This run uses the IHP SG13G2 PDK with a modified .lib file. The gates' delay, capacitance and power values were changed, so the results differ from those of the original IHP SG13G2. The other PDK files (.lef, .gds, wire RC) are unchanged.

$ cat src/rtl/scc_mem_pkg.sv
// Shared definitions for the unified-memory arbiter: state encoding,
// requester ids and default bus widths.
package scc_mem_pkg;

    localparam int DEF_ADDR_W = 32;
    localparam int DEF_DATA_W = 32;

    // Requester ids stored in the winner latch
    localparam logic REQ_IF = 1'b0;
    localparam logic REQ_D  = 1'b1;

    typedef enum logic [1:0] {
        IDLE   = 2'd0,
        ACCESS = 2'd1,
        WAIT   = 2'd2,
        DONE   = 2'd3
    } arb_state_e;

endpackage : scc_mem_pkg

$ cat src/rtl/mem_arb_pick.sv
// Winner selection between fetch and data requesters, plus the
// starvation counter that eventually forces a waiting fetch through.
module mem_arb_pick
    import scc_mem_pkg::*;
#(
    parameter int STARVE_LIMIT = 4
) (
    input  logic clk,
    input  logic reset,
    input  logic idle_i,
    input  logic if_req_i,
    input  logic halt_i,
    input  logic d_req_i,
    output logic fire_o,
    output logic winner_o
);

    logic [3:0] starve_cnt_q;
    logic [3:0] starve_cnt_d;
    logic       if_elig;
    logic       starved;

    // Eligibility and winner: data by default, fetch once it has been starved
    always_comb begin
        if_elig  = if_req_i & ~halt_i;
        starved  = (starve_cnt_q == 4'(STARVE_LIMIT));
        fire_o   = idle_i & (d_req_i | if_elig);
        winner_o = REQ_IF;
        if (d_req_i && !(if_elig && starved)) begin
            winner_o = REQ_D;
        end
    end

    // Starvation count: grows on data grants that leave a fetch waiting
    always_comb begin
        starve_cnt_d = starve_cnt_q;
        if (fire_o && (winner_o == REQ_IF)) begin
            starve_cnt_d = 4'd0;
        end else if (fire_o && (winner_o == REQ_D) && if_req_i) begin
            if (!starved) begin
                starve_cnt_d = starve_cnt_q + 4'd1;
            end
        end else if (idle_i && !if_req_i) begin
            starve_cnt_d = 4'd0;
        end
    end

    // Starvation counter register
    always_ff @(posedge clk or posedge reset) begin
        if (reset) begin
            starve_cnt_q <= 4'd0;
        end else begin
            starve_cnt_q <= starve_cnt_d;
        end
    end

endmodule : mem_arb_pick

$ cat src/rtl/mem_arbiter.sv
// Single-outstanding arbiter sharing one memory port between the fetch
// and load/store requesters; also produces the core stall.
module mem_arbiter
    import scc_mem_pkg::*;
#(
    parameter int ADDR_W       = DEF_ADDR_W,
    parameter int DATA_W       = DEF_DATA_W,
    parameter int MEM_LATENCY  = 1,
    parameter int STARVE_LIMIT = 4
) (
    input  logic              clk,
    input  logic              reset,
    input  logic              halt,
    input  logic              if_req,
    input  logic [ADDR_W-1:0] if_addr,
    output logic              if_gnt,
    output logic              if_valid,
    output logic [DATA_W-1:0] if_rdata,
    input  logic              d_req,
    input  logic              d_we,
    input  logic [ADDR_W-1:0] d_addr,
    input  logic [DATA_W-1:0] d_wdata,
    output logic              d_gnt,
    output logic              d_valid,
    output logic [DATA_W-1:0] d_rdata,
    output logic              mem_en,
    output logic              mem_we,
    output logic [ADDR_W-1:0] mem_addr,
    output logic [DATA_W-1:0] mem_wdata,
    input  logic [DATA_W-1:0] mem_rdata,
    output logic              stall
);

    arb_state_e        state_q, state_d;
    logic [3:0]        lat_cnt_q, lat_cnt_d;
    logic              win_q, win_d;
    logic              we_q, we_d;
    logic              mem_en_q, mem_en_d;
    logic              mem_we_q, mem_we_d;
    logic [ADDR_W-1:0] mem_addr_q, mem_addr_d;
    logic [DATA_W-1:0] mem_wdata_q, mem_wdata_d;
    logic [DATA_W-1:0] if_rdata_q, if_rdata_d;
    logic [DATA_W-1:0] d_rdata_q, d_rdata_d;

    logic              fire;
    logic              winner;
    logic              is_idle;

    assign is_idle = (state_q == IDLE);

    mem_arb_pick #(
        .STARVE_LIMIT (STARVE_LIMIT)
    ) u_pick (
        .clk      (clk),
        .reset    (reset),
        .idle_i   (is_idle),
        .if_req_i (if_req),
        .halt_i   (halt),
        .d_req_i  (d_req),
        .fire_o   (fire),
        .winner_o (winner)
    );

    // Next state, latency countdown, request latches and memory strobes
    always_comb begin
        state_d     = state_q;
        lat_cnt_d   = lat_cnt_q;
        win_d       = win_q;
        we_d        = we_q;
        mem_en_d    = 1'b0;
        mem_we_d    = 1'b0;
        mem_addr_d  = mem_addr_q;
        mem_wdata_d = '0;
        if_rdata_d  = if_rdata_q;
        d_rdata_d   = d_rdata_q;

        case (state_q)
            IDLE: begin
                if (fire) begin
                    state_d  = ACCESS;
                    win_d    = winner;
                    mem_en_d = 1'b1;
                    if (winner == REQ_D) begin
                        we_d        = d_we;
                        mem_we_d    = d_we;
                        mem_addr_d  = d_addr;
                        mem_wdata_d = d_wdata;
                    end else begin
                        we_d       = 1'b0;
                        mem_addr_d = if_addr;
                    end
                end
            end
            ACCESS: begin
                lat_cnt_d = 4'(MEM_LATENCY);
                state_d   = WAIT;
            end
            WAIT: begin
                lat_cnt_d = lat_cnt_q - 4'd1;
                if (lat_cnt_q == 4'd1) begin
                    state_d = DONE;
                    if (!we_q) begin
                        if (win_q == REQ_D) begin
                            d_rdata_d = mem_rdata;
                        end else begin
                            if_rdata_d = mem_rdata;
                        end
                    end
                end
            end
            DONE: begin
                state_d = IDLE;
            end
            default: begin
                state_d = IDLE;
            end
        endcase
    end

    // State and datapath registers; reset abandons any access in flight
    always_ff @(posedge clk or posedge reset) begin
        if (reset) begin
            state_q     <= IDLE;
            lat_cnt_q   <= 4'd0;
            win_q       <= REQ_IF;
            we_q        <= 1'b0;
            mem_en_q    <= 1'b0;
            mem_we_q    <= 1'b0;
            mem_addr_q  <= '0;
            mem_wdata_q <= '0;
            if_rdata_q  <= '0;
            d_rdata_q   <= '0;
        end else begin
            state_q     <= state_d;
            lat_cnt_q   <= lat_cnt_d;
            win_q       <= win_d;
            we_q        <= we_d;
            mem_en_q    <= mem_en_d;
            mem_we_q    <= mem_we_d;
            mem_addr_q  <= mem_addr_d;
            mem_wdata_q <= mem_wdata_d;
            if_rdata_q  <= if_rdata_d;
            d_rdata_q   <= d_rdata_d;
        end
    end

    // Handshake pulses and stall decoded from the current state
    always_comb begin
        if_gnt   = (state_q == ACCESS) && (win_q == REQ_IF);
        d_gnt    = (state_q == ACCESS) && (win_q == REQ_D);
        if_valid = (state_q == DONE) && (win_q == REQ_IF);
        d_valid  = (state_q == DONE) && (win_q == REQ_D);
        stall    = (state_q == ACCESS) || (state_q == WAIT) || fire;
    end

    assign mem_en    = mem_en_q;
    assign mem_we    = mem_we_q;
    assign mem_addr  = mem_addr_q;
    assign mem_wdata = mem_wdata_q;
    assign if_rdata  = if_rdata_q;
    assign d_rdata   = d_rdata_q;

endmodule : mem_arbiter

$ cat config.mk
export PLATFORM = ihp-sg13g2
export DESIGN_NAME = mem_arbiter
export DESIGN_NICKNAME = d
export VERILOG_FILES = /design/src/rtl/scc_mem_pkg.sv /design/src/rtl/mem_arb_pick.sv /design/src/rtl/mem_arbiter.sv
export SDC_FILE = /design/constraint.sdc
export NUM_CORES = 1
export LEC_CHECK = 0
export BUFFER_PORTS_ARGS = -buffer_cell sg13g2_buf_4
export CORE_MARGIN = 20
export CORE_UTILIZATION = 45
export DETAILED_ROUTE_END_ITERATION = 8
export LIB_FILES = /design/modified/sg13g2_stdcell_typ_1p20V_25C.lib
export PLACE_DENSITY = 0.76
export SYNTH_ARGS = -nofsm -noshare
export SYNTH_HDL_FRONTEND = slang
export SYNTH_SLANG_ARGS = --single-unit
$ cat constraint.sdc
create_clock -name clk -period 6.95 [get_ports clk]
set_input_delay 1.0425 -clock clk [delete_from_list [all_inputs] [get_ports clk]]
set_output_delay 1.0425 -clock clk [all_outputs]
set_load 0.05 [all_outputs]
$ cat ihp-sg13g2_excerpts/config.mk
# Excerpt of ihp-sg13g2/config.mk
# A value set with ?= is a default, which the design's own settings replace.
export DONT_USE_CELLS += \
sg13g2_lgcp_1 \
sg13g2_sighold \
sg13g2_slgcp_1 \
sg13g2_dfrbp_2
export IO_PLACER_V ?= Metal2
export IO_PLACER_H ?= Metal3
export CORE_MARGIN ?= 17.5
export PLACE_DENSITY ?= 0.65
export MIN_ROUTING_LAYER    ?= Metal2
export MAX_ROUTING_LAYER    ?= Metal5
$ cat ihp-sg13g2_excerpts/tech.lef
# Excerpt of ihp-sg13g2/lef/sg13g2_tech.lef
LAYER Metal1
  TYPE ROUTING ;
  DIRECTION HORIZONTAL ;
  PITCH 0.42 ;
  WIDTH 0.16 ;
END Metal1
LAYER Metal2
  TYPE ROUTING ;
  DIRECTION VERTICAL ;
  PITCH 0.48 ;
  WIDTH 0.20 ;
END Metal2
LAYER Metal3
  TYPE ROUTING ;
  DIRECTION HORIZONTAL ;
  PITCH 0.42 ;
  WIDTH 0.20 ;
END Metal3
LAYER Metal4
  TYPE ROUTING ;
  DIRECTION VERTICAL ;
  PITCH 0.48 ;
  WIDTH 0.20 ;
END Metal4
LAYER Metal5
  TYPE ROUTING ;
  DIRECTION HORIZONTAL ;
  PITCH 0.42 ;
  WIDTH 0.20 ;
END Metal5
# Excerpt of ihp-sg13g2/lef/sg13g2_stdcell.lef
SITE CoreSite
  CLASS CORE ;
  SIZE 0.48 BY 3.78 ;
END CoreSite
$ cat ihp-sg13g2_excerpts/setRC.tcl
# Excerpt of ihp-sg13g2/setRC.tcl
# Resistance in kohm and capacitance in pF, per um of wire. Final timing uses extracted values instead.
set_layer_rc -layer Metal2 -resistance 2.53519E-03 -capacitance 1.69121E-04
set_layer_rc -layer Metal3 -resistance 1.54329E-03 -capacitance 1.82832E-04
set_layer_rc -layer Metal4 -resistance 6.31424E-04 -capacitance 1.66454E-04
set_layer_rc -layer Metal5 -resistance 6.84051E-04 -capacitance 8.57431E-05
set_wire_rc -signal -resistance 2.07259E-03 -capacitance 1.73072E-04
set_wire_rc -clock -resistance 2.48603E-03 -capacitance 1.44812E-04
$ cat ihp-sg13g2_excerpts/modified/cells.lib
/* modified .lib: these are not the original PDK's values */
/* An excerpt, not the whole library; the values are the modified ones that the flow read. Cells:
   for some kinds of gate, the type with the most total area after synthesis of run 1. Some cells of
   the worst setup path after layout of run 1 are included. Delay tables are given for some arcs of
   that path, cut to the rows and columns near its slews and loads. The other tables are samples,
   cut to their first index points. Everything else is left out. */
/* /design/modified/sg13g2_stdcell_typ_1p20V_25C.lib (modified) */
library (sg13g2_stdcell_typ_1p20V_25C) {
  delay_model : table_lookup;
  capacitive_load_unit (1,pf);
  leakage_power_unit : "1pW";
  time_unit : "1ns";
  voltage_unit : "1V";
  input_threshold_pct_fall : 50;
  input_threshold_pct_rise : 50;
  nom_voltage : 1.2;
  output_threshold_pct_fall : 50;
  output_threshold_pct_rise : 50;
  slew_lower_threshold_pct_fall : 20;
  slew_lower_threshold_pct_rise : 20;
  slew_upper_threshold_pct_fall : 80;
  slew_upper_threshold_pct_rise : 80;
  power_lut_template (POWER_7x7ds1) {
    variable_1 : input_transition_time;
    variable_2 : total_output_net_capacitance;
  }
  lu_table_template (TIMING_DELAY_7x7ds1) {
    variable_1 : input_net_transition;
    variable_2 : total_output_net_capacitance;
  }
  power_lut_template (passive_POWER_7x1ds1) {
    variable_1 : input_transition_time;
  }
  cell (sg13g2_a21oi_1) {
    area : 9.072;
    pin (Y) {
      direction : "output";
      function : "!((A1*A2)+B1)";
      timing () {
        related_pin : "A2";
        timing_sense : negative_unate;
        timing_type : combinational;
        cell_rise (TIMING_DELAY_7x7ds1) {
          index_1 ("0.0186, 0.0966, 0.174");
          index_2 ("0.001, 0.0234");
          values ( \
            "0.0500004, 0.16967", \
            "0.0756433, 0.19987", \
            "0.0911238, 0.225203" \
          );
        }
      }
    }
    pin (A1) {
      direction : "input";
      capacitance : 0.00274267;
    }
    pin (A2) {
      direction : "input";
      capacitance : 0.00277504;
    }
    pin (B1) {
      direction : "input";
      capacitance : 0.00261924;
    }
  }
  cell (sg13g2_a22oi_1) {
    area : 10.8486;
    cell_leakage_power : 274.953;
    pin (Y) {
      direction : "output";
      function : "!((A1*A2)+(B1*B2))";
    }
    pin (A1) {
      direction : "input";
      capacitance : 0.00282429;
    }
    pin (A2) {
      direction : "input";
      capacitance : 0.00281708;
    }
    pin (B1) {
      direction : "input";
      capacitance : 0.00276446;
    }
    pin (B2) {
      direction : "input";
      capacitance : 0.002744;
    }
  }
  cell (sg13g2_and2_1) {
    area : 9.072;
    cell_leakage_power : 233.937;
    pin (X) {
      direction : "output";
      function : "(A*B)";
      timing () {
        related_pin : "A";
        timing_sense : positive_unate;
        timing_type : combinational;
        cell_rise (TIMING_DELAY_7x7ds1) {
          index_1 ("0.0186, 0.0966, 0.174");
          index_2 ("0.001, 0.0234");
          values ( \
            "0.0623196, 0.126977", \
            "0.092578, 0.15815", \
            "0.112434, 0.178783" \
          );
        }
      }
      internal_power () {
        related_pin : "B";
        rise_power (POWER_7x7ds1) {
          index_1 ("0.0186, 0.0966, 0.174");
          index_2 ("0.001, 0.0234");
          values ( \
            "0.00675434, 0.00710222", \
            "0.00654124, 0.00685266", \
            "0.00650242, 0.00676201" \
          );
        }
      }
    }
    pin (A) {
      direction : "input";
      capacitance : 0.00246628;
    }
    pin (B) {
      direction : "input";
      capacitance : 0.00246004;
    }
  }
  cell (sg13g2_buf_4) {
    area : 14.5152;
    pin (X) {
      direction : "output";
      function : "A";
      timing () {
        related_pin : "A";
        timing_sense : positive_unate;
        timing_type : combinational;
        cell_rise (TIMING_DELAY_7x7ds1) {
          index_1 ("0.0186, 0.0966");
          index_2 ("0.001, 0.0936, 0.156");
          values ( \
            "0.053147, 0.109854, 0.142871", \
            "0.0844215, 0.142015, 0.17486" \
          );
        }
      }
    }
    pin (A) {
      direction : "input";
      capacitance : 0.00370215;
    }
  }
  cell (sg13g2_buf_8) {
    area : 23.5872;
    cell_leakage_power : 1683.24;
    pin (X) {
      direction : "output";
      function : "A";
    }
    pin (A) {
      direction : "input";
      capacitance : 0.00856578;
    }
  }
  cell (sg13g2_dfrbpq_1) {
    area : 48.9888;
    cell_leakage_power : 663.671;
    pin (Q) {
      direction : "output";
      function : "IQ";
      timing () {
        related_pin : "CLK";
        timing_sense : non_unate;
        timing_type : rising_edge;
        cell_rise (TIMING_DELAY_7x7ds1) {
          index_1 ("0.0186, 0.0966, 0.174");
          index_2 ("0.001, 0.0234, 0.039");
          values ( \
            "0.132865, 0.188323, 0.225141", \
            "0.164801, 0.220747, 0.257664", \
            "0.186619, 0.242462, 0.27937" \
          );
        }
      }
    }
    pin (CLK) {
      direction : "input";
      capacitance : 0.00193878;
      internal_power () {
        rise_power (passive_POWER_7x1ds1) {
          index_1 ("0.0186, 0.0966, 0.174");
          values ( \
            "0.00706995, 0.00682272, 0.00683962" \
          );
        }
      }
    }
    pin (D) {
      direction : "input";
      capacitance : 0.000993734;
    }
    pin (RESET_B) {
      direction : "input";
      capacitance : 0.00356066;
    }
    ff (IQ,IQN) {
      clear : "RESET_B'";
      clocked_on : "CLK";
      next_state : "D";
    }
  }
  cell (sg13g2_inv_1) {
    area : 5.4432;
    cell_leakage_power : 120.336;
    pin (Y) {
      direction : "output";
      function : "!(A)";
      timing () {
        related_pin : "A";
        timing_sense : negative_unate;
        timing_type : combinational;
        cell_rise (TIMING_DELAY_7x7ds1) {
          index_1 ("0.0186, 0.0966, 0.174");
          index_2 ("0.001, 0.0234");
          values ( \
            "0.0232381, 0.0959335", \
            "0.0450117, 0.143938", \
            "0.055889, 0.181964" \
          );
        }
      }
    }
    pin (A) {
      direction : "input";
      capacitance : 0.00246601;
    }
  }
  cell (sg13g2_mux2_1) {
    area : 18.144;
    cell_leakage_power : 679.896;
    pin (X) {
      direction : "output";
      function : "(!S*A0)+(S*A1)";
      timing () {
        related_pin : "A0";
        timing_sense : positive_unate;
        timing_type : combinational;
        cell_rise (TIMING_DELAY_7x7ds1) {
          index_1 ("0.0186, 0.0966");
          index_2 ("0.001, 0.0234, 0.039");
          values ( \
            "0.0964255, 0.182619, 0.236797", \
            "0.13977, 0.226369, 0.280665" \
          );
        }
      }
      internal_power () {
        related_pin : "S";
        rise_power (POWER_7x7ds1) {
          index_1 ("0.0186, 0.0966, 0.174");
          index_2 ("0.001, 0.0234, 0.039");
          values ( \
            "0.00807833, 0.00841706, 0.00844153", \
            "0.00799703, 0.00831859, 0.00837057", \
            "0.00796926, 0.00822781, 0.00828263" \
          );
        }
      }
    }
    pin (A0) {
      direction : "input";
      capacitance : 0.002002;
    }
    pin (A1) {
      direction : "input";
      capacitance : 0.00207692;
    }
    pin (S) {
      direction : "input";
      capacitance : 0.00363622;
    }
  }
  cell (sg13g2_nand2_1) {
    area : 7.2576;
    cell_leakage_power : 141.367;
    pin (Y) {
      direction : "output";
      function : "!(A*B)";
      timing () {
        related_pin : "A";
        timing_sense : negative_unate;
        timing_type : combinational;
        cell_rise (TIMING_DELAY_7x7ds1) {
          index_1 ("0.0186, 0.0966, 0.174");
          index_2 ("0.001, 0.0234");
          values ( \
            "0.0229452, 0.0877289", \
            "0.0441427, 0.130808", \
            "0.0547211, 0.164941" \
          );
        }
      }
    }
    pin (A) {
      direction : "input";
      capacitance : 0.00202015;
    }
    pin (B) {
      direction : "input";
      capacitance : 0.00208468;
    }
  }
  cell (sg13g2_nor2_1) {
    area : 7.2576;
    pin (Y) {
      direction : "output";
      function : "!(A+B)";
      timing () {
        related_pin : "B";
        timing_sense : negative_unate;
        timing_type : combinational;
        cell_fall (TIMING_DELAY_7x7ds1) {
          index_1 ("0.0186, 0.0966, 0.174");
          index_2 ("0.001, 0.0234");
          values ( \
            "0.0228162, 0.0766902", \
            "0.0449244, 0.124572", \
            "0.0567253, 0.160323" \
          );
        }
      }
    }
    pin (A) {
      direction : "input";
      capacitance : 0.00249336;
    }
    pin (B) {
      direction : "input";
      capacitance : 0.00239363;
    }
  }
  cell (sg13g2_nor2b_1) {
    area : 9.072;
    cell_leakage_power : 225.346;
    pin (Y) {
      direction : "output";
      function : "!(A+!B_N)";
      timing () {
        related_pin : "B_N";
        timing_sense : positive_unate;
        timing_type : combinational;
        cell_rise (TIMING_DELAY_7x7ds1) {
          index_1 ("0.0186, 0.0966");
          index_2 ("0.001, 0.0234");
          values ( \
            "0.0747662, 0.211327", \
            "0.109646, 0.246464" \
          );
        }
      }
    }
    pin (A) {
      direction : "input";
      capacitance : 0.00239725;
    }
    pin (B_N) {
      direction : "input";
      capacitance : 0.00185806;
    }
  }
  cell (sg13g2_o21ai_1) {
    area : 9.072;
    cell_leakage_power : 174.763;
    pin (Y) {
      direction : "output";
      function : "!((A1+A2)*B1)";
      timing () {
        related_pin : "A1";
        timing_sense : negative_unate;
        timing_type : combinational;
        cell_rise (TIMING_DELAY_7x7ds1) {
          index_1 ("0.0186, 0.0966");
          index_2 ("0.001, 0.0234, 0.039");
          values ( \
            "0.082215, 0.275061, 0.40711", \
            "0.117278, 0.314919, 0.447317" \
          );
        }
      }
    }
    pin (A1) {
      direction : "input";
      capacitance : 0.00306811;
    }
    pin (A2) {
      direction : "input";
      capacitance : 0.00303995;
    }
    pin (B1) {
      direction : "input";
      capacitance : 0.00292076;
    }
  }
  cell (sg13g2_or2_1) {
    area : 9.072;
    cell_leakage_power : 320.557;
    pin (X) {
      direction : "output";
      function : "(A+B)";
      timing () {
        related_pin : "A";
        timing_sense : positive_unate;
        timing_type : combinational;
        cell_rise (TIMING_DELAY_7x7ds1) {
          index_1 ("0.0186, 0.0966");
          index_2 ("0.001, 0.0234");
          values ( \
            "0.0698947, 0.151703", \
            "0.115978, 0.198435" \
          );
        }
      }
    }
    pin (A) {
      direction : "input";
      capacitance : 0.001975;
    }
    pin (B) {
      direction : "input";
      capacitance : 0.0018377;
    }
  }
  cell (sg13g2_xnor2_1) {
    area : 14.5152;
    cell_leakage_power : 473.284;
    pin (Y) {
      direction : "output";
      function : "!(A^B)";
      timing () {
        related_pin : "A";
        timing_sense : non_unate;
        timing_type : combinational;
        cell_rise (TIMING_DELAY_7x7ds1) {
          index_1 ("0.0186, 0.0966, 0.174");
          index_2 ("0.001, 0.0234, 0.039");
          values ( \
            "0.0614676, 0.210649, 0.312272", \
            "0.0925897, 0.246999, 0.349033", \
            "0.111923, 0.278395, 0.381311" \
          );
        }
      }
    }
    pin (A) {
      direction : "input";
      capacitance : 0.00399147;
    }
    pin (B) {
      direction : "input";
      capacitance : 0.0036127;
    }
  }
}
Results with the modified .lib:
The excerpt's cells in the synthesized netlist of run 1
Instances and area
  dfrbpq_1: number 142, area of all instances 6956.4 um^2
  mux2_1: number 65, area of all instances 1179.4 um^2
  and2_1: number 70, area of all instances 635.0 um^2
  a22oi_1: number 33, area of all instances 358.0 um^2
  o21ai_1: number 38, area of all instances 344.7 um^2
  a21oi_1: number 37, area of all instances 335.7 um^2
  inv_1: number 38, area of all instances 206.8 um^2
  buf_8: number 7, area of all instances 165.1 um^2
  nor2b_1: number 7, area of all instances 63.5 um^2
  nand2_1: number 8, area of all instances 58.1 um^2
  nor2_1: number 5, area of all instances 36.3 um^2
  or2_1: number 2, area of all instances 18.1 um^2
  buf_4: number 1, area of all instances 14.5 um^2
  xnor2_1: number 1, area of all instances 14.5 um^2
  types not in the excerpt (15): number 61, area of all instances 567.9 um^2
  total: number 515, area of all instances 10954.1 um^2

Cell delays on the worst setup path of the routed design of run 1
With extracted wires. A load is pins plus wire; the timer also models wire resistance, so a delay can differ from the table's value at that load.
Start of the path
  kind: input -> output
  arrival at the input port: 1.0425 ns
Arcs
  buf_4: arc A -> X, transitions rise -> rise, input wire delay 0.0001 ns, slew at the input 0.0001 ns, output load 0.0122 pF, arc delay 0.0525 ns
  nor2b_1: arc B_N -> Y, transitions rise -> rise, input wire delay 0.0000 ns, slew at the input 0.0213 ns, output load 0.0166 pF, arc delay 0.1710 ns
  nor2_1: arc B -> Y, transitions rise -> fall, input wire delay 0.0001 ns, slew at the input 0.1559 ns, output load 0.0033 pF, arc delay 0.0640 ns
  a21oi_1: arc A2 -> Y, transitions fall -> rise, input wire delay 0.0000 ns, slew at the input 0.0435 ns, output load 0.0056 pF, arc delay 0.0828 ns
  buf_4: arc A -> X, transitions rise -> rise, input wire delay 0.0000 ns, slew at the input 0.0676 ns, output load 0.0529 pF, arc delay 0.1043 ns
End of the path
  arrival time: 1.5183 ns
  required time: 5.9075 ns
  path slack: 4.3892 ns

Results with the modified .lib:
==> results of run 1 <==
[cell usage after synthesis]
| master | count |
|---|---|
| dfrbpq_1 | 142 |
| and2_1 | 70 |
| mux2_1 | 65 |
| inv_1 | 38 |
| o21ai_1 | 38 |
| a21oi_1 | 37 |
| a22oi_1 | 33 |
| buf_1 | 18 |
| buf_2 | 12 |
| nand2_1 | 8 |
| buf_8 | 7 |
| nor2b_1 | 7 |
| nor3_1 | 7 |
| nand3_1 | 6 |
| a21o_1 | 5 |
| nor2_1 | 5 |
| inv_2 | 2 |
| nand2b_1 | 2 |
| nand4_1 | 2 |
| or2_1 | 2 |
| a221oi_1 | 1 |
| and3_1 | 1 |
| buf_4 | 1 |
| nand3b_1 | 1 |
| nor2_2 | 1 |
| or3_1 | 1 |
| or4_1 | 1 |
| xnor2_1 | 1 |
| xor2_1 | 1 |
[power groups by stage]
stage          combinational, mW  clock, mW  sequential (mW)
2_1_floorplan              0.303          0             1.58
3_3_place_gp                1.31          0             1.11
3_5_place_dp                1.33          0             1.12
4_1_cts                     1.34       1.05             1.12
5_1_grt                     1.40       1.09             1.15
6_report                    1.33       1.04             1.12
[how the worst min path moves through the flow]
stage	slack, ps	end	depth (start not counted)
after CTS	260	mem_addr[21]$_DFFE_PP0P_	2
final	260	mem_addr[6]$_DFFE_PP0P_	2
after floorplan	260	lat_cnt_q[2]$_DFFE_PP0P_	2
after detailed placement	260	mem_addr[0]$_DFFE_PP0P_	2
after global placement	250	mem_addr[21]$_DFFE_PP0P_	2
after global routing	280	mem_addr[8]$_DFFE_PP0P_	2
[kinds of logic after synthesis]
kind of cell | Yosys count | synth area share, %
muxes | 65 | 10.77
xor gates and xnor gates | 2 | 0.2650
DFF | 142 | 63.51
buffers and inverters | 78 | 5.847
and+or+nand+nor | 114 | 9.425
AOI/OAI and AO/OA | 114 | 10.19
[worst max-delay path, stage by stage]
cell     delay [ps]
buf_4            50
nor2b_1         170
nor2_1           60
a21oi_1          80
buf_4           100
[through the flow]
stage          hold WS, ps  instances
2_1_floorplan        255.7        515
3_3_place_gp         252.4        812
3_5_place_dp         258.7        812
4_1_cts              261.6        875
5_1_grt              279.3        875
6_report             262.4        875
[layer usage]
| metal | part of all wire (%) | track usage [%] | routed length, um |
|---|---|---|---|
| Metal5 | 0 | 0 | 0 |
| Metal4 | 1.0 | 0.03442 | 281 |
| Metal3 | 49 | 17.07 | 13660 |
| Metal2 | 50 | 22.31 | 13820 |
[sequential cells by signal, summed over array words and instances (netlist names), 2 cells and up]
| register | flops |
|---|---|
| lat_cnt_q | 4 |
| if_rdata | 32 |
| mem_wdata | 32 |
| u_pick.starve_cnt_q | 4 |
| d_rdata | 32 |
| state_q | 2 |
| mem_addr | 32 |
[cell type report]
| cell class | instances | area [um^2] |
|---|---|---|
| Sequential cell | 142 | 6956 |
| Inverter | 40 | 221.4 |
| Timing Repair Buffer | 335 | 4376 |
| Fill cell | 986 | 6996 |
| Multi-Input combinational cell | 295 | 3358 |
| Clock buffer | 63 | 1606 |
==> summary.md, run 1 <==
| Metric | Value |
|---|---|
| Syn Area/Cell | 21.27 um^2 |
| Min Tclk post-route | 2561 ps |
| Slew Limit Fails | 0 |
| Starting DRC count in detailed routing | 281 |
| Fin util | 70.25% |
| Peak Freq | 390.5 MHz |
| WP data arrival | 1520 ps |
| Failing checks | fanout limit |
| Setup WS post-layout | 4389 ps |
| Worst Path Required | 5910 ps |
| Global route overflow | 0 |
| Final Power | 3.485 mW |
| Clock Path Buffers | 3 |
| Share of the synthesized area in the top cell type | 63.51% |
| Area contributors post-synth | dfrbpq_1 64%, mux2_1 11%, and2_1 5.8% |
| I/O Pins | 269 |
| R2R setup slack | 5190 ps |
| ANT cells | 0 |
| Fin. Hold Viols | 0 |
| Peak supply drop | 0.003037 V |
| Commonest non-fill, non-tap cell in the layout | buf_4 |
| Via count | 4991 |
| P&R area growth vs syn | 50.78% |
| Status | complete, but fails checks |
| Clock root cell | buf_8 |
| TritonCTS Buffers | 49 |
| Flops & latches, synth | 142 |
| First-pass GRT wire length | 42050 um |
| Worst R2R Path Depth | 7 |
| Worst r2r src | state_q[0]$_DFFE_PP0P_ |
| DR vias/cell | 5.704 |
| Most frequent cells in the layout | 268 x buf_4, 142 x dfrbpq_1, 81 x buf_1, 70 x and2_1, 65 x mux2_1 |
| CORE AREA | 23510 um^2 |
| Slew HR | 77.05% |
| Syn Std Cell Area | 10960 um^2 |
| GP Congestion | 0.6297 |
| Final net count | 997 |
| CTS Hold Bufs | 0 |
| Antenna violations before repair | 0 |
| Routed wire per std cell | 31.72 um |
| Yosys synthesis warning count | 1 |
| Vias in the first global route | 5558 |
| Max-Cap Viols | 0 |
| Netlist cell types | 29 |
| Max-fanout violation count | 1 |
| RSZ-0062 raised after global routing | false |
| Clock Latency Late Sink | 270 ps |
| DP HPWL | 22130 um |
| Actual slew at the worst max-slew pin | 575.4 ps |
| Largest net degree at the start of global routing | 17 |
| Worst Setup EP | stall |
| CP Launch Type | primary input |
| Setup WS pre-CTS | 4401 ps |
| Crit path kind | in2out |
| Initial core utilization | 46.59% |
| Design area | 16520 um^2 |
| Reg2reg end | if_rdata[18]$_DFFE_PP0P_ |
| Share of layout cells above drive strength 1 | 36.57% |
| Post-CTS setup buffers | 0 |
| H-tree levels | 5 |
| DRT antenna net count | 0 |
| Port Buf Inserts | 268 |
| Combinational power share | 38.0% |
| Worst-path clk slew | 20 ps |
| Fin Setup TNS | 0 ps |
| Crit path max fanout | 4 |
| Net Sw Power | 1.173 mW |
| CTS tree | done |
| Sequential cell fraction of total power | 32.2% |
| Sequential fraction of the synthesis area | 63.51% |
| Power Density | 210.9 nW/um^2 |
| DR pass1 iterations | 4 |
| Clk_skew | 10.01 ps |
| Pint | 2.310 mW |
| Drt drc | 0 |
| Worst Hold Class | reg2reg |
| Crit path from | if_req |
| Syn Inst Count | 515 |
| Post-CTS sizing | 0 |
| Rows | 40 |
| DIE AREA | 38430 um^2 |
| Leak Pwr | 1460 nW |
| Gr usage total | 9.723% |
| Die Height | 196.0 um |
| Syn_nets | 649 |
| Routed WL | 27760 um |
| Final worst-path cycle share | 36.85% |
| Clock network power share | 29.8% |
| Switching Fraction | 33.66% |
| Clock Sinks | 142 |
| Hold path start | mem_addr[6]$_DFFE_PP0P_ |
| Critical path capture point type | primary output |
| Post-DP Area | 14910 um^2 |
| Tap cells | 0 |
| Die W | 196.0 um |
| Finish-stage setup viols | 0 |
| Synth area leader | dfrbpq_1 |
Power figures use the tool's default switching activity.
==> run 2: changes to the inputs <==
--- a/config.mk
+++ b/config.mk
@@ -5,12 +5,13 @@
 export SDC_FILE = /design/constraint.sdc
 export NUM_CORES = 1
 export LEC_CHECK = 0
+export ABC_AREA = 1
 export BUFFER_PORTS_ARGS = -buffer_cell sg13g2_buf_4
 export CORE_MARGIN = 20
-export CORE_UTILIZATION = 45
+export CORE_UTILIZATION = 44
 export DETAILED_ROUTE_END_ITERATION = 8
 export LIB_FILES = /design/modified/sg13g2_stdcell_typ_1p20V_25C.lib
-export PLACE_DENSITY = 0.76
+export PLACE_DENSITY = 0.78
 export SYNTH_ARGS = -nofsm -noshare
 export SYNTH_HDL_FRONTEND = slang
 export SYNTH_SLANG_ARGS = --single-unit
==> constraint.sdc (replaced) <==
create_clock -name clk -period 2.2 [get_ports clk]
set_input_delay 0.33 -clock clk [delete_from_list [all_inputs] [get_ports clk]]
set_output_delay 0.33 -clock clk [all_outputs]
set_load 0.05 [all_outputs]
Results with the modified .lib:
==> run 2 against run 1 <==
Against the previous run: the flow still finishes with violations (fanout limit); synthesized cell count increased by 11%; sequential power increased to 3.2 times the previous value; power increased to 3.2 times the previous value; non-clock buffer count unchanged; design area decreased by 1.9%; core utilization decreased by 1.1 points; die area decreased by 0.77%; first-iteration DRC count increased by 9.3%; global-route usage about the same; register-to-register slack got worse by 4300 ps; critical path type is now reg2out; largest cell class unchanged.
==> summary.md, run 2 <==
| Metric | Value |
|---|---|
| Status | complete, but fails checks (unchanged) |
| Failing checks | fanout limit (unchanged) |
| Cell depth of the worst hold path | 2 (unchanged) |
| Area contributors post-synth | dfrbpq_1 66%, nand2_1 7.6%, o21ai_1 5.8% (was dfrbpq_1 64%, mux2_1 11%, and2_1 5.8%) |
| Clock Path Buffers | 3 (unchanged) |
| Hold path start | d_wdata[27] (was mem_addr[6]$_DFFE_PP0P_) |
| Vias in the first global route | 5503 (was 5558) |
| Top-count cell post-synth | dfrbpq_1 (unchanged) |
| First-pass GRT wire length | 41770 um (was 42050 um) |
| Most frequent cells in the layout | 268 x buf_4, 142 x dfrbpq_1, 111 x nand2_1, 81 x buf_1, 79 x inv_1 (was 268 x buf_4, 142 x dfrbpq_1, 81 x buf_1, 70 x and2_1, 65 x mux2_1) |
| Via count | 5217 (was 4991) |
| Clock Sinks | 142 (unchanged) |
| Post-CTS sizing | 0 (unchanged) |
| Yosys synthesis warning count | 1 (unchanged) |
| ANT cells | 0 (unchanged) |
| Slew Limit Fails | 0 (unchanged) |
| Worst r2r src | state_q[0]$_DFFE_PP0P_ (unchanged) |
| Antenna violations before repair | 0 (unchanged) |
| Min Tclk post-route | 1347 ps |
| Worst Path Required | 1870 ps (was 5910 ps) |
| R2R setup slack | 920 ps (was 5190 ps) |
| Finished Layout Cells | 937 (was 875) |
| Max-Cap Viols | 0 (unchanged) |
| Synth area leader | dfrbpq_1 (unchanged) |
| DRT antenna net count | 0 (unchanged) |
| WP data arrival | 1020 ps (was 1520 ps) |
| Fin. Hold Viols | 0 (unchanged) |
| Slew HR | 86.77% (was 77.05%) |
| Critical path capture point type | primary output (unchanged) |
| Clock root cell | buf_8 (unchanged) |
| DP HPWL | 22290 um (was 22130 um) |
| Peak Freq | 742.6 MHz |
| Final net count | 1059 (was 997) |
| TritonCTS Buffers | 49 (unchanged) |
| Sequential fraction of the synthesis area | 65.58% (was 63.51%) |
| Share of the synthesized area in the top cell type | 65.58% (was 63.51%) |
| Crit path max fanout | 7 (was 4) |
| Port Buf Inserts | 268 (unchanged) |
| RSZ-0062 raised after global routing | false (unchanged) |
| Synth cell count leaders | 142 x dfrbpq_1, 111 x nand2_1, 80 x inv_1 (was 142 x dfrbpq_1, 70 x and2_1, 65 x mux2_1) |
| CTS Hold Bufs | 0 (unchanged) |
| Clock Latency Late Sink | 260 ps (was 270 ps) |
| Largest net degree at the start of global routing | 17 (unchanged) |
| Leak Pwr | 1470 nW (was 1460 nW) |
| Global route overflow | 0 (unchanged) |
| CORE AREA | 23440 um^2 (was 23510 um^2) |
| DR vias/cell | 5.568 (was 5.704) |
| P&R area growth vs syn | 52.69% (was 50.78%) |
| Netlist cell types | 25 (was 29) |
| Placed cell count | 874 (was 812) |
| Final worst-path cycle share | 61.21% |
| Syn Area/Cell | 18.61 um^2 (was 21.27 um^2) |
| H-tree levels | 5 (unchanged) |
| Gr usage total | 9.724% (was 9.723%) |
| Tap cells | 0 (unchanged) |
| Initial core utilization | 45.26% (was 46.59%) |
| Clk_skew | 8.075 ps (was 10.01 ps) |
| Peak supply drop | 0.004939 V (was 0.003037 V) |
| Power Density | 677.8 nW/um^2 (was 210.9 nW/um^2) |
| Syn Std Cell Area | 10610 um^2 (was 10960 um^2) |
| Crit path kind | reg2out (was in2out) |
| Worst R2R Path Depth | 8 (was 7) |
| Worst Hold Class | in2reg (was reg2reg) |
| Rows | 40 (unchanged) |
| Fin Setup TNS | 0 ps (unchanged) |
| Die W | 195.3 um (was 196.0 um) |
| Actual slew at the worst max-slew pin | 331.7 ps (was 575.4 ps) |
| Routed wire per std cell | 29.54 um (was 31.72 um) |
| Post-CTS setup buffers | 0 (unchanged) |
| Max-fanout violation count | 1 (unchanged) |
| CTS tree | done (unchanged) |
| Syn_nets | 704 (was 649) |
| Die Height | 195.3 um (was 196.0 um) |
| GP Congestion | 0.6287 (was 0.6297) |
| Final Power | 10.98 mW (was 3.485 mW) |
| DIE AREA | 38130 um^2 (was 38430 um^2) |
| Metal4 WL | 581 um (was 281 um) |
| Top routing layer in use | Metal4 (unchanged) |
| CP Launch Type | flop (was primary input) |
| Wire length on Metal2 | 16240 um (was 13820 um) |
| Flops & latches, synth | 142 (unchanged) |
| DR pass1 iterations | 4 (unchanged) |
| Reg2reg end | if_rdata[3]$_DFFE_PP0P_ (was if_rdata[18]$_DFFE_PP0P_) |
| Finish-stage setup viols | 0 (unchanged) |
| I/O Pins | 269 (unchanged) |
| Commonest non-fill, non-tap cell in the layout | buf_4 (unchanged) |
| Share of layout cells above drive strength 1 | 36.07% (was 36.57%) |
| Hold path endpoint | mem_wdata[27]$_DFF_PP0_ (was mem_addr[6]$_DFFE_PP0P_) |
| Starting DRC count in detailed routing | 307 (was 281) |
| Primary FF master, synth | dfrbpq_1 (unchanged) |
| Worst-path clk slew | 20 ps (about the same) |
| Drt drc | 0 (unchanged) |
| Syn Inst Count | 570 (was 515) |
| Routed WL | 27680 um (was 27760 um) |
| Layout filler cell count | 1027 (was 986) |
| Metal3 Routed Length | 10860 um (was 13660 um) |
## run 2: cell types whose count changed in the layout (fill, tap and decap cells not counted), sizes merged, moves of 26 or more
cell,change
and2,-70
o21ai,+30
nor2b,+26
nand2,+104
mux2,-65
inv,+44
## run 2: worst max-delay path, stage by stage (launching register included)
cell and delay, ps:
dfrbpq_1 160, nor2_2 100, nor2b_2 210, inv_2 120, nand2_1 60, buf_4 100
## run 2: metal layers
metal	up-vias	GRT usage (%)
Metal5	-	0
Metal4	0	0.1507
Metal3	84	13.30
Metal2	2453	27.06
Metal1	2680	-
## run 2: report_power, final
| group | switching [mW] | internal, mW |
|---|---|---|
| combinational | 2.66 | 1.49 |
| clock | 0.824 | 2.44 |
| sequential | 0.394 | 3.17 |
## run 2: metrics by stage
step	utilization, %	setup slack, ps	cell area, um^2	hold slack [ps]
2_1_floorplan	-	735.3	10610	232.8
3_3_place_gp	62.25	934.7	14590	250.8
3_5_place_dp	62.25	876.0	14590	251.7
4_1_cts	69.10	830.7	16200	184.7
5_1_grt	69.10	728.0	16200	162.5
6_report	69.10	853.3	16200	198.2
## run 2: layout make-up
type                       count  area (um^2)  area share, %
clock buffer                  63         1606          9.913
inverter                      84        473.6          2.923
multi-input combinational    313         2787          17.20
sequential                   142         6956          42.94
timing repair buffer         335         4376          27.02
## run 2: kinds of logic after synthesis
family                    after synthesis  share of synthesized area, %
buffers and inverters                 115                         8.159
and+or+nand+nor                       172                         12.90
DFF                                   142                         65.58
xor gates and xnor gates                2                        0.2737
AOI/OAI and AO/OA                     139                         13.09
## run 2: worst max path at each step
| stage | startpoint | end | slack, ps |
|---|---|---|---|
| final | state_q[1]$_DFFE_PP0P_ | stall | 850 |
| after global routing | state_q[0]$_DFFE_PP0P_ | d_rdata[22]$_DFFE_PP0P_ | 730 |
| after CTS | state_q[1]$_DFFE_PP0P_ | stall | 830 |
| after detailed placement | halt | mem_addr[30]$_DFFE_PP0P_ | 880 |
| after global placement | lat_cnt_q[0]$_DFFE_PP0P_ | if_rdata[11]$_DFFE_PP0P_ | 930 |
| after floorplan | reset | d_rdata[0]$_DFFE_PP0P_ | 740 |
==> run 3: changes to the inputs <==
--- a/config.mk
+++ b/config.mk
@@ -5,13 +5,13 @@
 export SDC_FILE = /design/constraint.sdc
 export NUM_CORES = 1
 export LEC_CHECK = 0
-export ABC_AREA = 1
+export ABC_AREA = 0
 export BUFFER_PORTS_ARGS = -buffer_cell sg13g2_buf_4
 export CORE_MARGIN = 20
-export CORE_UTILIZATION = 44
+export CORE_UTILIZATION = 45
 export DETAILED_ROUTE_END_ITERATION = 8
 export LIB_FILES = /design/modified/sg13g2_stdcell_typ_1p20V_25C.lib
-export PLACE_DENSITY = 0.78
+export PLACE_DENSITY = 0.76
 export SYNTH_ARGS = -nofsm -noshare
 export SYNTH_HDL_FRONTEND = slang
 export SYNTH_SLANG_ARGS = --single-unit
==> constraint.sdc (replaced) <==
create_clock -name clk -period 1.3 [get_ports clk]
set_input_delay 0.195 -clock clk [delete_from_list [all_inputs] [get_ports clk]]
set_output_delay 0.195 -clock clk [all_outputs]
set_load 0.05 [all_outputs]
Results with the modified .lib:
==> run 3 against run 2 <==
Against the previous run: the run still ends with fanout limit unresolved; critical path type is now reg2reg; non-clock buffer count is 11 higher; first-iteration DRC count is 12% higher; cell count is 5.4% lower; combinational power is 71% higher; worst hold slack worse by 140 ps.
==> summary.md, run 3 (synthesized netlist as in run 1, its figures left out) <==
| Metric | Value |
|---|---|
| Final worst-path cycle share | 90.42% |
| Slew HR | 90.42% (was 86.77%) |
| Peak supply drop | 0.009992 V (was 0.004939 V) |
| GR Util Metal4 | 0% (was 0.1507%) |
| Post-CTS setup buffers | 0 (unchanged) |
| Final net count | 1008 (was 1059) |
| Clock root cell | buf_8 (unchanged) |
| Post-CTS sizing | 0 (unchanged) |
| Power Density | 1119 nW/um^2 (was 677.8 nW/um^2) |
| Actual slew at the worst max-slew pin | 240.3 ps (was 331.7 ps) |
| Gr usage total | 9.454% (was 9.724%) |
| Global route overflow | 0 (unchanged) |
| Commonest non-fill, non-tap cell in the layout | buf_4 (unchanged) |
| Peak Freq | 850.7 MHz |
| I/O Pins | 269 (unchanged) |
| Routed wire per std cell | 30.99 um (was 29.54 um) |
| Most frequent cells in the layout | 270 x buf_4, 142 x dfrbpq_1, 86 x buf_1, 70 x and2_1, 65 x mux2_1 (was 268 x buf_4, 142 x dfrbpq_1, 111 x nand2_1, 81 x buf_1, 79 x inv_1) |
| GR peak layer | Metal2 (unchanged) |
| H-tree levels | 5 (unchanged) |
| Vias in the first global route | 5388 (was 5503) |
| Slew Limit Fails | 0 (unchanged) |
| Tap cells | 0 (unchanged) |
| DR pass1 iterations | 4 (unchanged) |
| Starting DRC count in detailed routing | 345 (was 307) |
| Via count | 4910 (was 5217) |
| CTS tree | done (unchanged) |
| Worst-path clk slew | 20 ps (about the same) |
| RSZ-0062 raised after global routing | false (unchanged) |
| CP Cell Sequence | nor2b_1 -> nand4_1 -> nor3_1 -> buf_2 -> buf_1 -> mux2_1 (was nor2_2 -> nor2b_2 -> inv_2 -> nand2_1 -> buf_4) |
| Clk_skew | 9.672 ps (was 8.075 ps) |
| Worst Hold Class | in2reg (unchanged) |
| Critical-path top delay cell | mux2_1 (was nor2b_2) |
| Leak Pwr | 1451 nW (was 1470 nW) |
| Status | complete, but fails checks (unchanged) |
| Critical path's largest stage delay | 240 ps (was 210 ps) |
| Routed WL | 27460 um (was 27680 um) |
| Clock Path Buffers | 3 (unchanged) |
| Largest net degree at the start of global routing | 17 (unchanged) |
| Max-fanout violation count | 1 (unchanged) |
| Layout filler cell count | 1001 (was 1027) |
| DIE AREA | 38430 um^2 (was 38130 um^2) |
| P&R area growth vs syn | 51.76% (was 52.69%) |
| Multi-input gate area | 3358 um^2 (was 2787 um^2) |
| Setup WS pre-CTS | 115.2 ps (was 876.0 ps) |
| ANT cells | 0 (unchanged) |
| DP HPWL | 22420 um (was 22290 um) |
| DR vias/cell | 5.542 (was 5.568) |
| DRT antenna net count | 0 (unchanged) |
| Critical path's top delay family | simple AND/OR/NAND/NOR gates (unchanged) |
| WP data arrival | 1330 ps (was 1020 ps) |
| Grt Metal2 use | 22.42% (was 27.06%) |
| Fin. Hold Viols | 0 (unchanged) |
| Metal3 Use GR | 16.07% (was 13.30%) |
| Finish-stage setup viols | 0 (unchanged) |
| Setup WS post-layout | 124.5 ps (was 853.3 ps) |
| Share of layout cells above drive strength 1 | 36.91% (was 36.07%) |
| Buf+Inv Stages, Crit Path | 2 (unchanged) |
| Die W | 196.0 um (was 195.3 um) |
| Antenna violations before repair | 0 (unchanged) |
| CORE AREA | 23510 um^2 (was 23440 um^2) |
| Clock Latency Late Sink | 260 ps (about the same) |
| Max-Cap Viols | 0 (unchanged) |
| Critical path capture point type | flop (was primary output) |
| Port Buf Inserts | 268 (unchanged) |
| CP Launch Type | flop (unchanged) |
| Drt drc | 0 (unchanged) |
| Fin Setup TNS | 0 ps (unchanged) |
| Clock Sinks | 142 (unchanged) |
| Min Tclk post-route | 1175 ps |
| Die Height | 196.0 um (was 195.3 um) |
| CTS Hold Bufs | 0 (unchanged) |
| Crit path max fanout | 8 (was 7) |
| Rows | 40 (unchanged) |
| Worst Path Required | 1450 ps (was 1870 ps) |
| TritonCTS Buffers | 49 (unchanged) |
| GP Congestion | 0.6415 (was 0.6287) |
| Crit path kind | reg2reg (was reg2out) |
| Initial core utilization | 46.59% (was 45.26%) |
| Failing checks | fanout limit (unchanged) |
| Min Hold Slack | 54.14 ps (was 198.2 ps) |
| First-pass GRT wire length | 40980 um (was 41770 um) |
| Sequential cell area | 6956 um^2 (unchanged) |
-- run 3: cell count changes in the layout (fill, tap and decap cells not counted), moves of 4 or more --
cell	delta
a21oi_1	+12
a21oi_2	-11
and2_1	+70
buf_1	+5
buf_2	+4
inv_1	-42
mux2_1	+65
nand2_1	-103
nor2_1	-5
nor2b_1	-25
nor3_1	+4
o21ai_1	-30
-- run 3: final timing paths --
kind / startpoint / endpoint / slack, ps / depth (start not counted)
worst max register to register: lat_cnt_q[0]$_DFFE_PP0P_ / if_rdata[17]$_DFFE_PP0P_ / 120 / 6
worst min register to register: mem_addr[23]$_DFFE_PP0P_ / mem_addr[23]$_DFFE_PP0P_ / 260 / 2
min in group asynchronous: reset / mem_we$_DFF_PP0_ / 210 / 3
worst max-delay path: lat_cnt_q[0]$_DFFE_PP0P_ / if_rdata[17]$_DFFE_PP0P_ / 120 / 6
worst min-delay path: d_wdata[27] / mem_wdata[27]$_DFF_PP0_ / 50 / 2
max in group asynchronous: reset / if_rdata[15]$_DFFE_PP0P_ / 760 / 5
-- run 3: metal layers --
| metal | routed length [um] | vias to the layer above |
|---|---|---|
| Metal5 | 0 | - |
| Metal1 | - | 2599 |
| Metal2 | 14220 | 2247 |
| Metal4 | 243 | 0 |
| Metal3 | 12990 | 64 |
-- run 3: report_power, final --
group,total (mW),internal (mW),switching [mW]
combinational,7.09,2.91,4.18
clock,5.50,4.12,1.38
sequential,6.02,5.34,0.679
total,18.6,12.4,6.23
-- run 3: worst register-to-register path: stages (launching register included) --
cell and delay [ps]:
dfrbpq_1 170, nor2b_1 110, nand4_1 170, nor3_1 120
buf_2 120, buf_1 140, mux2_1 240
-- run 3: through the flow --
step	power (mW)	util [%]	instance area, um^2	instances
floorplan	10.02	-	10960	515
global placement	13.00	63.87	15020	823
detailed placement	13.16	63.87	15020	823
CTS	18.75	70.70	16630	886
global route	19.39	70.70	16630	886
finish	18.61	70.70	16630	886
-- run 3: final cells by class --
type	instances	area share, %
clock buffer	63	9.658
timing repair buffer	346	26.93
sequential	142	41.84
multi-input combinational	295	20.20
inverter	40	1.364
